===== config.mk =====
export PLATFORM = ihp-sg13g2
export DESIGN_NAME = switch_port_rx
export DESIGN_NICKNAME = d
export VERILOG_FILES = /design/src/rtl/l2switch_pkg.sv /design/src/rtl/sync_fifo.sv /design/src/rtl/switch_port_rx.sv
export SDC_FILE = /design/constraint.sdc
export NUM_CORES = 1
export LEC_CHECK = 0
export BUFFER_PORTS_ARGS = -buffer_cell sg13g2_buf_2
export CORE_UTILIZATION = 40
export CTS_BUF_LIST = sg13g2_buf_8
export CTS_CLUSTER_DIAMETER = 50
export DETAILED_ROUTE_END_ITERATION = 10
export SYNTH_ARGS = -nofsm -noshare
export SYNTH_HDL_FRONTEND = slang
export SYNTH_SLANG_ARGS = --single-unit

===== constraint.sdc =====
create_clock -name clk -period 3.75 [get_ports clk]
set_input_delay 0 -clock clk [delete_from_list [all_inputs] [get_ports clk]]
set_output_delay 0 -clock clk [all_outputs]
set_load 0.01 [all_outputs]

===== src/rtl/l2switch_pkg.sv =====
`default_nettype none
// ============================================================================
// Module   : l2switch_pkg
// Brief    : Frame layout shared by switch ports and EndDevices.
// Revision : 1.0
// ============================================================================
package l2switch_pkg;

    localparam int         c_sfd_w      = 4;
    localparam logic [3:0] c_sfd        = 4'b0101;
    // Slice the low ADDR_WIDTH bits to get the broadcast address of any port.
    localparam logic [31:0] c_bcast_addr = '1;

    typedef enum logic [0:0] {
        ST_HUNT    = 1'b0,
        ST_COLLECT = 1'b1
    } rx_state_t;

    function automatic int frame_width(input int addr_w, input int payload_w);
        return c_sfd_w + 2 * addr_w + payload_w;
    endfunction

    function automatic int sfd_lsb(input int depth);
        return depth - c_sfd_w;
    endfunction

    function automatic int dest_lsb(input int depth, input int addr_w);
        return depth - c_sfd_w - addr_w;
    endfunction

    function automatic int src_lsb(input int depth, input int addr_w);
        return depth - c_sfd_w - 2 * addr_w;
    endfunction

    function automatic int payload_width(input int depth, input int addr_w);
        return depth - c_sfd_w - 2 * addr_w;
    endfunction

endpackage
`default_nettype wire


===== src/rtl/sync_fifo.sv =====
`default_nettype none
// ============================================================================
// Module   : sync_fifo
// Brief    : Single-clock FIFO, power-of-2 depth, head visible combinationally.
// Revision : 1.0
// ============================================================================
module sync_fifo #(
    parameter int WIDTH = 16,
    parameter int DEPTH = 4
) (
    input  logic                     clk,
    input  logic                     rst,
    input  logic                     wr_en,
    input  logic [WIDTH-1:0]         wr_data,
    input  logic                     rd_en,
    output logic [WIDTH-1:0]         rd_data,
    output logic                     full,
    output logic                     empty,
    output logic [$clog2(DEPTH):0]   count
);

    localparam int                 c_ptr_w = $clog2(DEPTH);
    localparam logic [c_ptr_w:0]   c_full  = (c_ptr_w + 1)'(DEPTH);

    logic [WIDTH-1:0]   r_mem [DEPTH];
    logic [c_ptr_w-1:0] r_wptr;
    logic [c_ptr_w-1:0] r_rptr;
    logic [c_ptr_w:0]   r_count;
    logic               w_rd;
    logic               w_wr;

    assign empty   = (r_count == '0);
    assign full    = (r_count == c_full);
    assign count   = r_count;
    assign rd_data = empty ? '0 : r_mem[r_rptr];

    // A write into a full FIFO is legal only when the head leaves on the same edge.
    assign w_rd = rd_en & ~empty;
    assign w_wr = wr_en & (~full | w_rd);

    always_ff @(posedge clk) begin
        if (w_wr) begin
            r_mem[r_wptr] <= wr_data;
        end
    end

    always_ff @(posedge clk or negedge rst) begin
        if (!rst) begin
            r_wptr  <= '0;
            r_rptr  <= '0;
            r_count <= '0;
        end else begin
            if (w_wr) begin
                r_wptr <= r_wptr + 1'b1;
            end
            if (w_rd) begin
                r_rptr <= r_rptr + 1'b1;
            end
            case ({w_wr, w_rd})
                2'b10:   r_count <= r_count + 1'b1;
                2'b01:   r_count <= r_count - 1'b1;
                default: r_count <= r_count;
            endcase
        end
    end

endmodule
`default_nettype wire


===== src/rtl/switch_port_rx.sv =====
`default_nettype none
// ============================================================================
// Module   : switch_port_rx
// Brief    : Serial ingress port: SFD hunt, deserialise, frame FIFO, MAC learn.
// Revision : 1.0
// ============================================================================
module switch_port_rx #(
    parameter int DEPTH      = 16,
    parameter int ADDR_WIDTH = 4,
    parameter int FIFO_DEPTH = 4,
    parameter int PORT_ID    = 0,
    parameter int PORT_W     = 2
) (
    input  logic                  clk,
    input  logic                  rst,
    input  logic                  rx_bit,
    output logic [DEPTH-1:0]      out_frame,
    output logic                  out_valid,
    input  logic                  out_ready,
    output logic                  learn_valid,
    output logic [ADDR_WIDTH-1:0] learn_src,
    output logic [PORT_W-1:0]     learn_port,
    output logic                  overflow,
    output logic [7:0]            drop_count
);

    import l2switch_pkg::*;

    localparam int                 c_body_w  = DEPTH - c_sfd_w;
    localparam int                 c_cnt_w   = $clog2(c_body_w);
    localparam logic [c_cnt_w-1:0] c_last    = c_cnt_w'(c_body_w - 1);
    localparam int                 c_src_lsb = src_lsb(DEPTH, ADDR_WIDTH);

    rx_state_t              r_state;
    rx_state_t              w_state_nxt;
    logic [c_sfd_w-1:0]     r_win;
    logic [c_sfd_w-1:0]     w_win_nxt;
    logic [c_body_w-1:0]    r_body;
    logic [c_cnt_w-1:0]     r_cnt;
    logic                   w_last;
    logic [DEPTH-1:0]       w_frame;
    logic                   w_pop;
    logic                   w_room;
    logic                   w_push;
    logic                   w_drop;
    logic                   w_fifo_full;
    logic                   w_fifo_empty;
    logic [$clog2(FIFO_DEPTH):0] w_fifo_count;
    logic                   w_unused_count;

    assign w_win_nxt = {r_win[c_sfd_w-2:0], rx_bit};
    assign w_last    = (r_state == ST_COLLECT) && (r_cnt == c_last);
    assign w_frame   = {c_sfd, r_body[c_body_w-2:0], rx_bit};

    assign w_pop     = out_valid & out_ready;
    assign w_room    = ~w_fifo_full | w_pop;
    assign w_push    = w_last & w_room;
    assign w_drop    = w_last & ~w_room;

    assign out_valid      = ~w_fifo_empty;
    assign learn_port     = PORT_W'(PORT_ID);
    assign w_unused_count = ^w_fifo_count;

    always_comb begin
        w_state_nxt = r_state;
        case (r_state)
            ST_HUNT:    if (w_win_nxt == c_sfd) w_state_nxt = ST_COLLECT;
            ST_COLLECT: if (w_last)             w_state_nxt = ST_HUNT;
            default:                            w_state_nxt = ST_HUNT;
        endcase
    end

    always_ff @(posedge clk or negedge rst) begin
        if (!rst) begin
            r_state <= ST_HUNT;
        end else begin
            r_state <= w_state_nxt;
        end
    end

    // The window is held at all ones while collecting so payload bits can
    // never combine with the next frame's preamble into a false SFD.
    always_ff @(posedge clk or negedge rst) begin
        if (!rst) begin
            r_win  <= '1;
            r_body <= '1;
            r_cnt  <= '0;
        end else if (r_state == ST_HUNT) begin
            r_win <= w_win_nxt;
            r_cnt <= '0;
        end else begin
            r_win  <= '1;
            r_body <= {r_body[c_body_w-2:0], rx_bit};
            r_cnt  <= w_last ? '0 : r_cnt + 1'b1;
        end
    end

    always_ff @(posedge clk or negedge rst) begin
        if (!rst) begin
            learn_valid <= 1'b0;
            learn_src   <= '0;
            overflow    <= 1'b0;
            drop_count  <= '0;
        end else begin
            learn_valid <= w_last;
            overflow    <= w_drop;
            if (w_last) begin
                learn_src <= w_frame[c_src_lsb +: ADDR_WIDTH];
            end
            if (w_drop && (drop_count != 8'hFF)) begin
                drop_count <= drop_count + 8'd1;
            end
        end
    end

    sync_fifo #(
        .WIDTH (DEPTH),
        .DEPTH (FIFO_DEPTH)
    ) u_fifo (
        .clk     (clk),
        .rst     (rst),
        .wr_en   (w_push),
        .wr_data (w_frame),
        .rd_en   (w_pop),
        .rd_data (out_frame),
        .full    (w_fifo_full),
        .empty   (w_fifo_empty),
        .count   (w_fifo_count)
    );

endmodule
`default_nettype wire

# Word-level counts from Yosys, hierarchy flattened
# Memories as Yosys holds them, arrays and structs flattened.
# Cells that the tools add are included.
# op_classes
addsub	6
n_eq_ne	6
n_mux	10
bitwise	11
reduce_logical	4
# ops
op	count
$mux W16	1
$add A8 B1 Y8 const B	1
$mux W4	2
$ne A8 B8 Y1 const B	1
$pmux W3 S2	1
$and A1 B1 Y1	5
$add A2 B1 Y2 const B	2
$add A4 B1 Y4 const B	1
$eq A4 B3 Y1 const B	1
$eq A4 B4 Y1 const B	1
$mux W1	4
$not A1 Y1	4
$add A3 B1 Y3 const B	1
$eq A3 B3 Y1 const B	1
$logic_not A3 Y1	1
$mux W3	1
$sub A3 B1 Y3 const B	1
$eq A2 B1 Y1 const B	1
$eq A2 B2 Y1 const B	1
$logic_and A1 B1 Y1	2
$or A1 B1 Y1	2
$pmux W1 S2	1
$reduce_bool A2 Y1	1
# totals
regBits	40
ram_bits	48
inputBits	4
word_cells	49
memories	1
# memory_table
memory	words	word_bits	rd	rd_clocked_by_memory_dff	wr	line_no	source
u_fifo.r_mem	4	12	1	0	1	sync_fifo.sv:25	logic [WIDTH-1:0] r_mem [DEPTH];

# Depth between registers and ports, before layout
# Gate-level depths: netlist (run 1).
# logic_depth
ltp_word	8
ltp_mapped	9
mapped_depth_nobuf	5

# By module
# From an unflattened synthesis (run 1), not the netlist that was laid out.
# hier_totals
cells_unflattened	360
hier_area_um2	8747.2
# by_module_without_submodules
module	instances	cells_per_inst	area_per_inst_um2	seq_area_each_um2
sync_fifo	1	224	6203.4	3478.2
switch_port_rx	1	136	2543.8	1616.6

# Least setup slack after synthesis (run 1)
# No wires, ideal clock.
# synth_timing
kind	reg-to-reg
start	register r_state
end	memory u_fifo.r_mem[1][0] in the netlist's numbering
t_arrival_ns	1.189
slack_ns	2.443
path_stages_with_launch	10
cell_sequence	dfrbpq_1 buf_8 nand3b_1 or2_1 buf_4 inv_4 buf_8 nand4_1 buf_4 mux2_1
# synth_via
elab_chain_cells	5
# synth_lines
element	line_no	source
start: declaration	switch_port_rx.sv:34	rx_state_t r_state;
start signal: assignment	switch_port_rx.sv:77	r_state <= w_state_nxt;
$logic_and A1 B1 Y1	switch_port_rx.sv:52	assign w_last = (r_state == ST_COLLECT) && (r_cnt == c_last);
named net w_last	switch_port_rx.sv:40	logic w_last;
$and A1 B1 Y1	switch_port_rx.sv:57	assign w_push = w_last & w_room;
$and A1 B1 Y1	sync_fifo.sv:39	assign w_wr = wr_en & (~full | w_rd);
$mux W1	sync_fifo.sv:42	if (w_wr) begin
$mux W1 (implied by the code)	sync_fifo.sv:43	r_mem[r_wptr] <= wr_data;
end: declaration	sync_fifo.sv:25	
# The timed path passes the listed nets, and every way through them passes these cells.

# Worst setup path after layout (run 1)
# layout_timing
start	register r_state
end	memory u_fifo.r_mem[2][2] in the netlist's numbering
# layout_via
elab_chain_cells	5
# layout_lines
element	line_no
$logic_and A1 B1 Y1	switch_port_rx.sv:52
$and A1 B1 Y1	switch_port_rx.sv:57
$and A1 B1 Y1	sync_fifo.sv:39
$mux W1	sync_fifo.sv:42
$mux W1 (implied by the code)	sync_fifo.sv:43
# Every way passes these cells.

==> run_results.csv, run 1 <==
group,metric,value,unit
run_status,status,"finished with violations",
run_status,violations,"max-fanout violations",
global_route,antenna_found_initial,0,
critical_path,cp_data_required_time,3860,ps
critical_path,crit_fanout,8,
critical_path,critPathTopFamily,"simple AND/OR/NAND/NOR gates",
synthesis,synth_comb_area_leader,"multiplexers",
synthesis,synth-xor-area-share,1.213,%
power_and_ir_drop,p_per_area,299.7,nW/µm²
finish,drive_gt1_share,11.68,%
sta,setup_tns,0,ps
global_route,grt_overflow,0,
clocking,cts_htree_levels,4,
drt,wl_per_cell,25.58,µm
sta,clock_skew,3.866,ps
die,tap_cells,0,
clocking,postCtsSetupBuffers,0,
die,rows,35,
sta,finalCritPeriodShare,49.28,%
clocking,clk_path_buf_depth,2,
synthesis,synth_top_area_cell,"dfrbpq_1",
drt,routed_wl,10950,µm
synthesis,synthSimpleGateAreaFrac,10.36,%
finish,fillers,998,
synthesis,ys.flop_type,"dfrbpq_1",
finish,ff_latch_area,4311,µm²
critical_path,critPathMaxStageDelay,570,ps
critical_path,timing_worst_setup_path_type,"register to register",
sta,hold_violations,0,
sta,drv_fanout,1,
drt,remaining_drc_errors,0,
sta,clock.fmax,541.1,MHz
drt,antenna_left,0,
place,gp_congestion,0.4517,
die,dieArea,28550,µm²
synthesis,synth_common_cells,"dfrbpq_1 (88), mux2_1 (53), nand2_1 (25)",
synthesis,yosys_warnings,1,
critical_path,cp.arrival,1960,ps
place,dp_hpwl,8171,µm
critical_path,critical_path.cell_chain,"nand3b_1 > or2_1 > inv_4 > nand4_1 > buf_1 > mux2_1",
drt,via_count,2489,
sta,tightest_slew,690.2,ps
worst_hold_path,hold_class,"register to register",
synthesis,ys_ff_latch,88,
global_route,grt_pass1_wl,17630,µm
synthesis,ys_seq_area_share,60.05,%
finish,diodes,0,
sta,maxSlewHeadroom,72.47,%
die,start_util,40.67,%
synthesis,yosys-mux-area-fraction,19.76,%
die,ios,37,
drt,dr.pass1.iters,4,
finish,finalNetCount,426,
flow_run,maxCapViolCount,0,
synthesis,synth_area_per_cell,22.65,µm²
synthesis,netlist_area,7180,µm²
clocking,clkTransAtPathRegs,30,ps
finish,post-route-util,46.88,%
finish,multi_input_area,2513,µm²
global_route,grtUsageTotal,5.527,%
power_and_ir_drop,ir_drop,2193,µV
synthesis,synth-compound-area-share,3.664,%
drt,drt-initial-drc-count,68,
power_and_ir_drop,p_leak,632.6,nW
sta,setup_viol,0,
critical_path,worstSetupStartpointType,"register",
critical_path,crit_slowest_cell,"nand4_1",
synthesis,syn_inst,317,
clocking,cts_inserted_buffers,17,
clocking,cts_tree,"done",
synthesis,synth.most_common_cell,"dfrbpq_1",
synthesis,synth_area_leaders,"dfrbpq_1 (60%), mux2_1 (13%), mux4_1 (6.4%), nand2_1 (2.5%), o21ai_1 (2.4%)",
place,port_buffers,32,
sta,slew_viol_final,0,
synthesis,synth.distinct_cells,30,
global_route,first_global_vias,2629,
synthesis,yosys.area.top_type_share,60.05,%
finish,area_delta_synth_final,15.26,%
clocking,cts_root_buf,"buf_8",
critical_path,critPathCaptureType,"register",
drt,vias_per_cell,5.815,
global_route,grt_max_degree,17,
clocking,insertion_delay,230,ps
die,die_h,169.0,µm
die,core,17650,µm²
clocking,cts.sinks,88,
sta,rsz0062_at_grt,"false",
sta,finalCriticalPeriod,1848,ps
critical_path,cp_num_buf_inv,2,
die,dieWidth,169.0,µm
[flip-flops by register name (all words and copies together) (netlist names)]
name,flops
drop_count,8
learn_src,4
learn_valid,1
overflow,1
r_body,11
r_cnt,4
r_state,1
r_win,3
u_fifo.count,3
u_fifo.r_mem,48
u_fifo.r_rptr,2
u_fifo.r_wptr,2
[layer usage]
| layer | routed length, µm | part of all wire [%] | track usage (%) | vias to the layer above |
|---|---|---|---|---|
| Metal3 | 4890 | 45 | 8.831 | 24 |
| Metal4 | 156 | 1.4 | 0 | 0 |
| Metal2 | 5901 | 54 | 13.83 | 1126 |
| Metal1 | - | - | - | 1339 |
| Metal5 | 0 | 0 | 0 | - |
[final cells by class]
| type | instances | share of cell area, % |
|---|---|---|
| tie | 52 | 4.560 |
| sequential | 88 | 52.09 |
| timing repair buffer | 57 | 6.029 |
| multi-input combinational | 183 | 30.37 |
| inverter | 23 | 1.579 |
| clock buffer | 17 | 4.845 |
| clock inverter | 8 | 0.5262 |
[through the flow]
stage                     hold WS (ps)  area, µm²  power, W  instances  setup slack (ps)
final                            275.1       8275  0.002480        428              1902
after global routing             282.8       8275  0.002581        428              1741
after CTS                        277.8       8275  0.002496        428              1893
after detailed placement         172.1       7782  0.001925        400              1904
after global placement           171.6       7782  0.001920        400              1988
after floorplan                  55.85       7542  0.001802        367              2443
[kinds of logic (layout without fill, tap and decap cells)]
group | after synthesis | count (layout)
XOR/XNOR | 6 | 6
buffers and inverters | 44 | 105
AND/OR/NAND/NOR | 84 | 84
AO/OA/AOI/OAI | 28 | 28
flip-flops | 88 | 88
other | 2 | 52
multiplexers | 65 | 65
[final timing paths]
check	from	end	slack [ps]	depth (start not counted)
max	r_state	u_fifo.r_mem[2][2]	1900	6
min	r_cnt[0]	r_cnt[0]	280	1
max reg2reg	r_state	u_fifo.r_mem[2][2]	1900	6
min reg2reg	r_cnt[0]	r_cnt[0]	280	1
max in group asynchronous	rst	r_body[2]	2650	5
min in group asynchronous	rst	drop_count[7]	300	2
[where the power goes]
| group | total, W | switching [W] | internal (W) |
|---|---|---|---|
| sequential | 0.00147 | 0.0000629 | 0.00140 |
| combinational | 0.000446 | 0.000218 | 0.000227 |
| clock | 0.000569 | 0.000232 | 0.000336 |
| total | 0.00248 | 0.000514 | 0.00197 |
[timing repair]
action,CTS,global route
hold buffers,3,0
hold endpoints to repair,4,0
gates resized for setup,0,0
[cells in the final DEF (no fill, tap or decap), drive strengths merged]
master        n
a21o          1
a21oi         7
a221oi        1
and2          1
and3          2
buf          71
dfrbpq       88
dlygate4sd3   3
inv          31
mux2         53
mux4         12
nand2        25
nand2b        2
nand3         2
nand3b        1
nand4         9
nor2         10
nor2b        15
nor3          5
nor4          6
o21ai        19
or2           4
or3           2
tiehi        48
tielo         4
xnor2         4
xor2          2
No activity file was read; power rests on OpenSTA's default activity.
==> run 2, diff against run 1 <==
Clock period 3.75 ns to 1.5 ns, I/O delays scaled along.
==> run_results.csv, run 2 (synthesis gave the netlist of run 1 again) <==
group,metric,value,unit
finish,drive_gt1_share,12.21,%
sta,finalCriticalPeriod,1313,ps
sta,setup_viol,0,
global_route,first_global_vias,2659,
run_status,violations,"max-fanout violations",
worst_hold_path,hold_class,"register to register",
power_and_ir_drop,ir_drop,5306,µV
finish,top_regs,"u_fifo.r_mem: 48 flops, r_body: 11 flops, drop_count: 8 flops",
critical_path,r2r-start,"r_cnt[3]",
die,rows,35,
finish,final_common_cell,"dfrbpq_1",
clocking,cts_inserted_buffers,17,
power_and_ir_drop,p_leak,628.2,nW
finish,finalNetCount,432,
drt,remaining_drc_errors,0,
critical_path,crit_slowest_cell,"nor4_1",
critical_path,crit_fanout,7,
drt,via_count,2469,
run_status,status,"finished with violations",
critical_path,startpoint,"r_cnt[3]",
finish,top_register,"u_fifo.r_mem",
critical_path,critPathMaxStageDelay,250,ps
clocking,cts_root_buf,"buf_8",
power_and_ir_drop,p_sw_share,20.32,%
sta,slew_viol_final,0,
clocking,clk_path_buf_depth,2,
finish,mostFrequentLayoutCells,"dfrbpq_1 (88), mux2_1 (53), tiehi (48)",
sta,holdWs,274.4,ps
critical_path,timing_worst_setup_path_type,"register to register",
critical_path,r2r-end,"drop_count[6]",
critical_path,cp.arrival,1430,ps
place,gp_congestion,0.4521,
die,tap_cells,0,
clocking,clkTransAtPathRegs,30,ps
die,dieWidth,169.0,µm
global_route,grtUsageTotal,5.486,%
finish,area_delta_synth_final,16.22,%
global_route,grt_pass1_wl,17370,µm
sta,rsz0062_at_grt,"false",
sta,clock.fmax,761.4,MHz
flow_run,maxCapViolCount,0,
global_route,grt_overflow,0,
die,core,17650,µm²
critical_path,cp_data_required_time,1610,ps
sta,layout_setup_ws,186.6,ps
drt,dr.pass1.iters,4,
clocking,cts.sinks,88,
global_route,antenna_found_initial,0,
power_and_ir_drop,combPwrFrac,18.1,%
die,ios,37,
sta,hold_violations,0,
sta,finalCritPeriodShare,87.56,%
finish,largest_register_ffs,48,
clocking,cts_htree_levels,4,
critical_path,critical_path.cell_chain,"nand3b_1 > or2_1 > buf_1 > nor4_1 > mux2_1",
power_and_ir_drop,total_power,0.006206,W
drt,routed_wl,10770,µm
clocking,cts_tree,"done",
die,die_h,169.0,µm
place,port_buffers,32,
finish,diodes,0,
place,post-place-ws,201.7,ps
clocking,insertion_delay,230,ps
critical_path,critPathCapture,"drop_count[6]",
sta,tightest_slew,399.4,ps
drt,antenna_left,0,
sta,clock_skew,4.609,ps
finish,postLayoutCellArea,8344,µm²
power_and_ir_drop,switchingPower,0.001261,W
die,start_util,40.67,%
critical_path,r2r_cells,5,
clocking,postCtsSetupBuffers,0,
place,place_area,7851,µm²
drt,wl_per_cell,24.81,µm
critical_path,worstSetupStartpointType,"register",
critical_path,critPathTopFamily,"simple AND/OR/NAND/NOR gates",
critical_path,rrSetupSlack,190,ps
power_and_ir_drop,p_per_area,743.7,nW/µm²
power_and_ir_drop,power.internal,0.004944,W
power_and_ir_drop,pwr-share-seq,59.1,%
drt,vias_per_cell,5.689,
critical_path,cp_num_cells,5,
drt,drt-initial-drc-count,115,
critical_path,cp_num_buf_inv,1,
power_and_ir_drop,p_clk_share,22.8,%
sta,setup_tns,0,ps
place,dp_hpwl,8022,µm
global_route,grt_max_degree,17,
finish,fillers,999,
sta,drv_fanout,1,
die,dieArea,28550,µm²
sta,maxSlewHeadroom,84.07,%
critical_path,critPathCaptureType,"register",
[run 2: cell types whose count changed in the layout (fill, tap and decap cells not counted), sizes merged]
cell / before / now
buf: 71 / 77
[run 2: cell type report]
class | instances | area [µm²] | share of cell area (%)
clock buffer | 17 | 401.0 | 4.805
clock inverter | 8 | 43.55 | 0.5219
inverter | 23 | 130.6 | 1.566
multi-input combinational | 183 | 2513 | 30.12
sequential | 88 | 4311 | 51.66
tie | 52 | 377.4 | 4.523
timing repair buffer | 63 | 567.9 | 6.806
[run 2: per-layer routing]
layer / vias up / GRT usage (%) / wire length (µm)
Metal1: 1352 / - / -
Metal2: 1100 / 13.81 / 6014
Metal3: 15 / 8.697 / 4694
Metal4: 2 / 0 / 54
Metal5: - / 0 / 3
[run 2: worst min path at each step]
| stage | from | end | slack, ps | cells past startpoint |
|---|---|---|---|---|
| floorplan | rx_bit | r_win[0] | 60 | 1 |
| global placement | rx_bit | r_win[0] | 190 | 2 |
| detailed placement | rx_bit | r_win[0] | 180 | 2 |
| CTS | r_win[1] | r_win[2] | 270 | 1 |
| global route | r_win[1] | r_win[2] | 280 | 1 |
| finish | r_win[1] | r_win[2] | 270 | 1 |
[run 2: per-stage QoR]
stage          std cells  utilization, %
2_1_floorplan        367               -
3_3_place_gp         406           44.47
3_5_place_dp         406           44.47
4_1_cts              434           47.27
5_1_grt              434           47.27
6_report             434           47.27
[run 2: what timing repair did]
action                    in CTS  in global routing
hold buffers                   3                  0
hold endpoints to repair       5                  0
gates resized for setup        0                  0
[run 2: worst reg2reg max path, delay by kind of cell, from the launching register on]
family	cells	stage delay, ps
multiplexers	1	210
AND/OR/NAND/NOR	3	620
flip-flops	1	210
buffers and inverters	1	150
[run 2: power by group through the flow]
stage	combinational, W	clock [W]	sequential [W]
after floorplan	0.000888	0	0.00362
after global placement	0.00111	0	0.00370
after detailed placement	0.00113	0	0.00370
after CTS	0.00114	0.00145	0.00367
after global routing	0.00124	0.00153	0.00369
final	0.00112	0.00142	0.00367
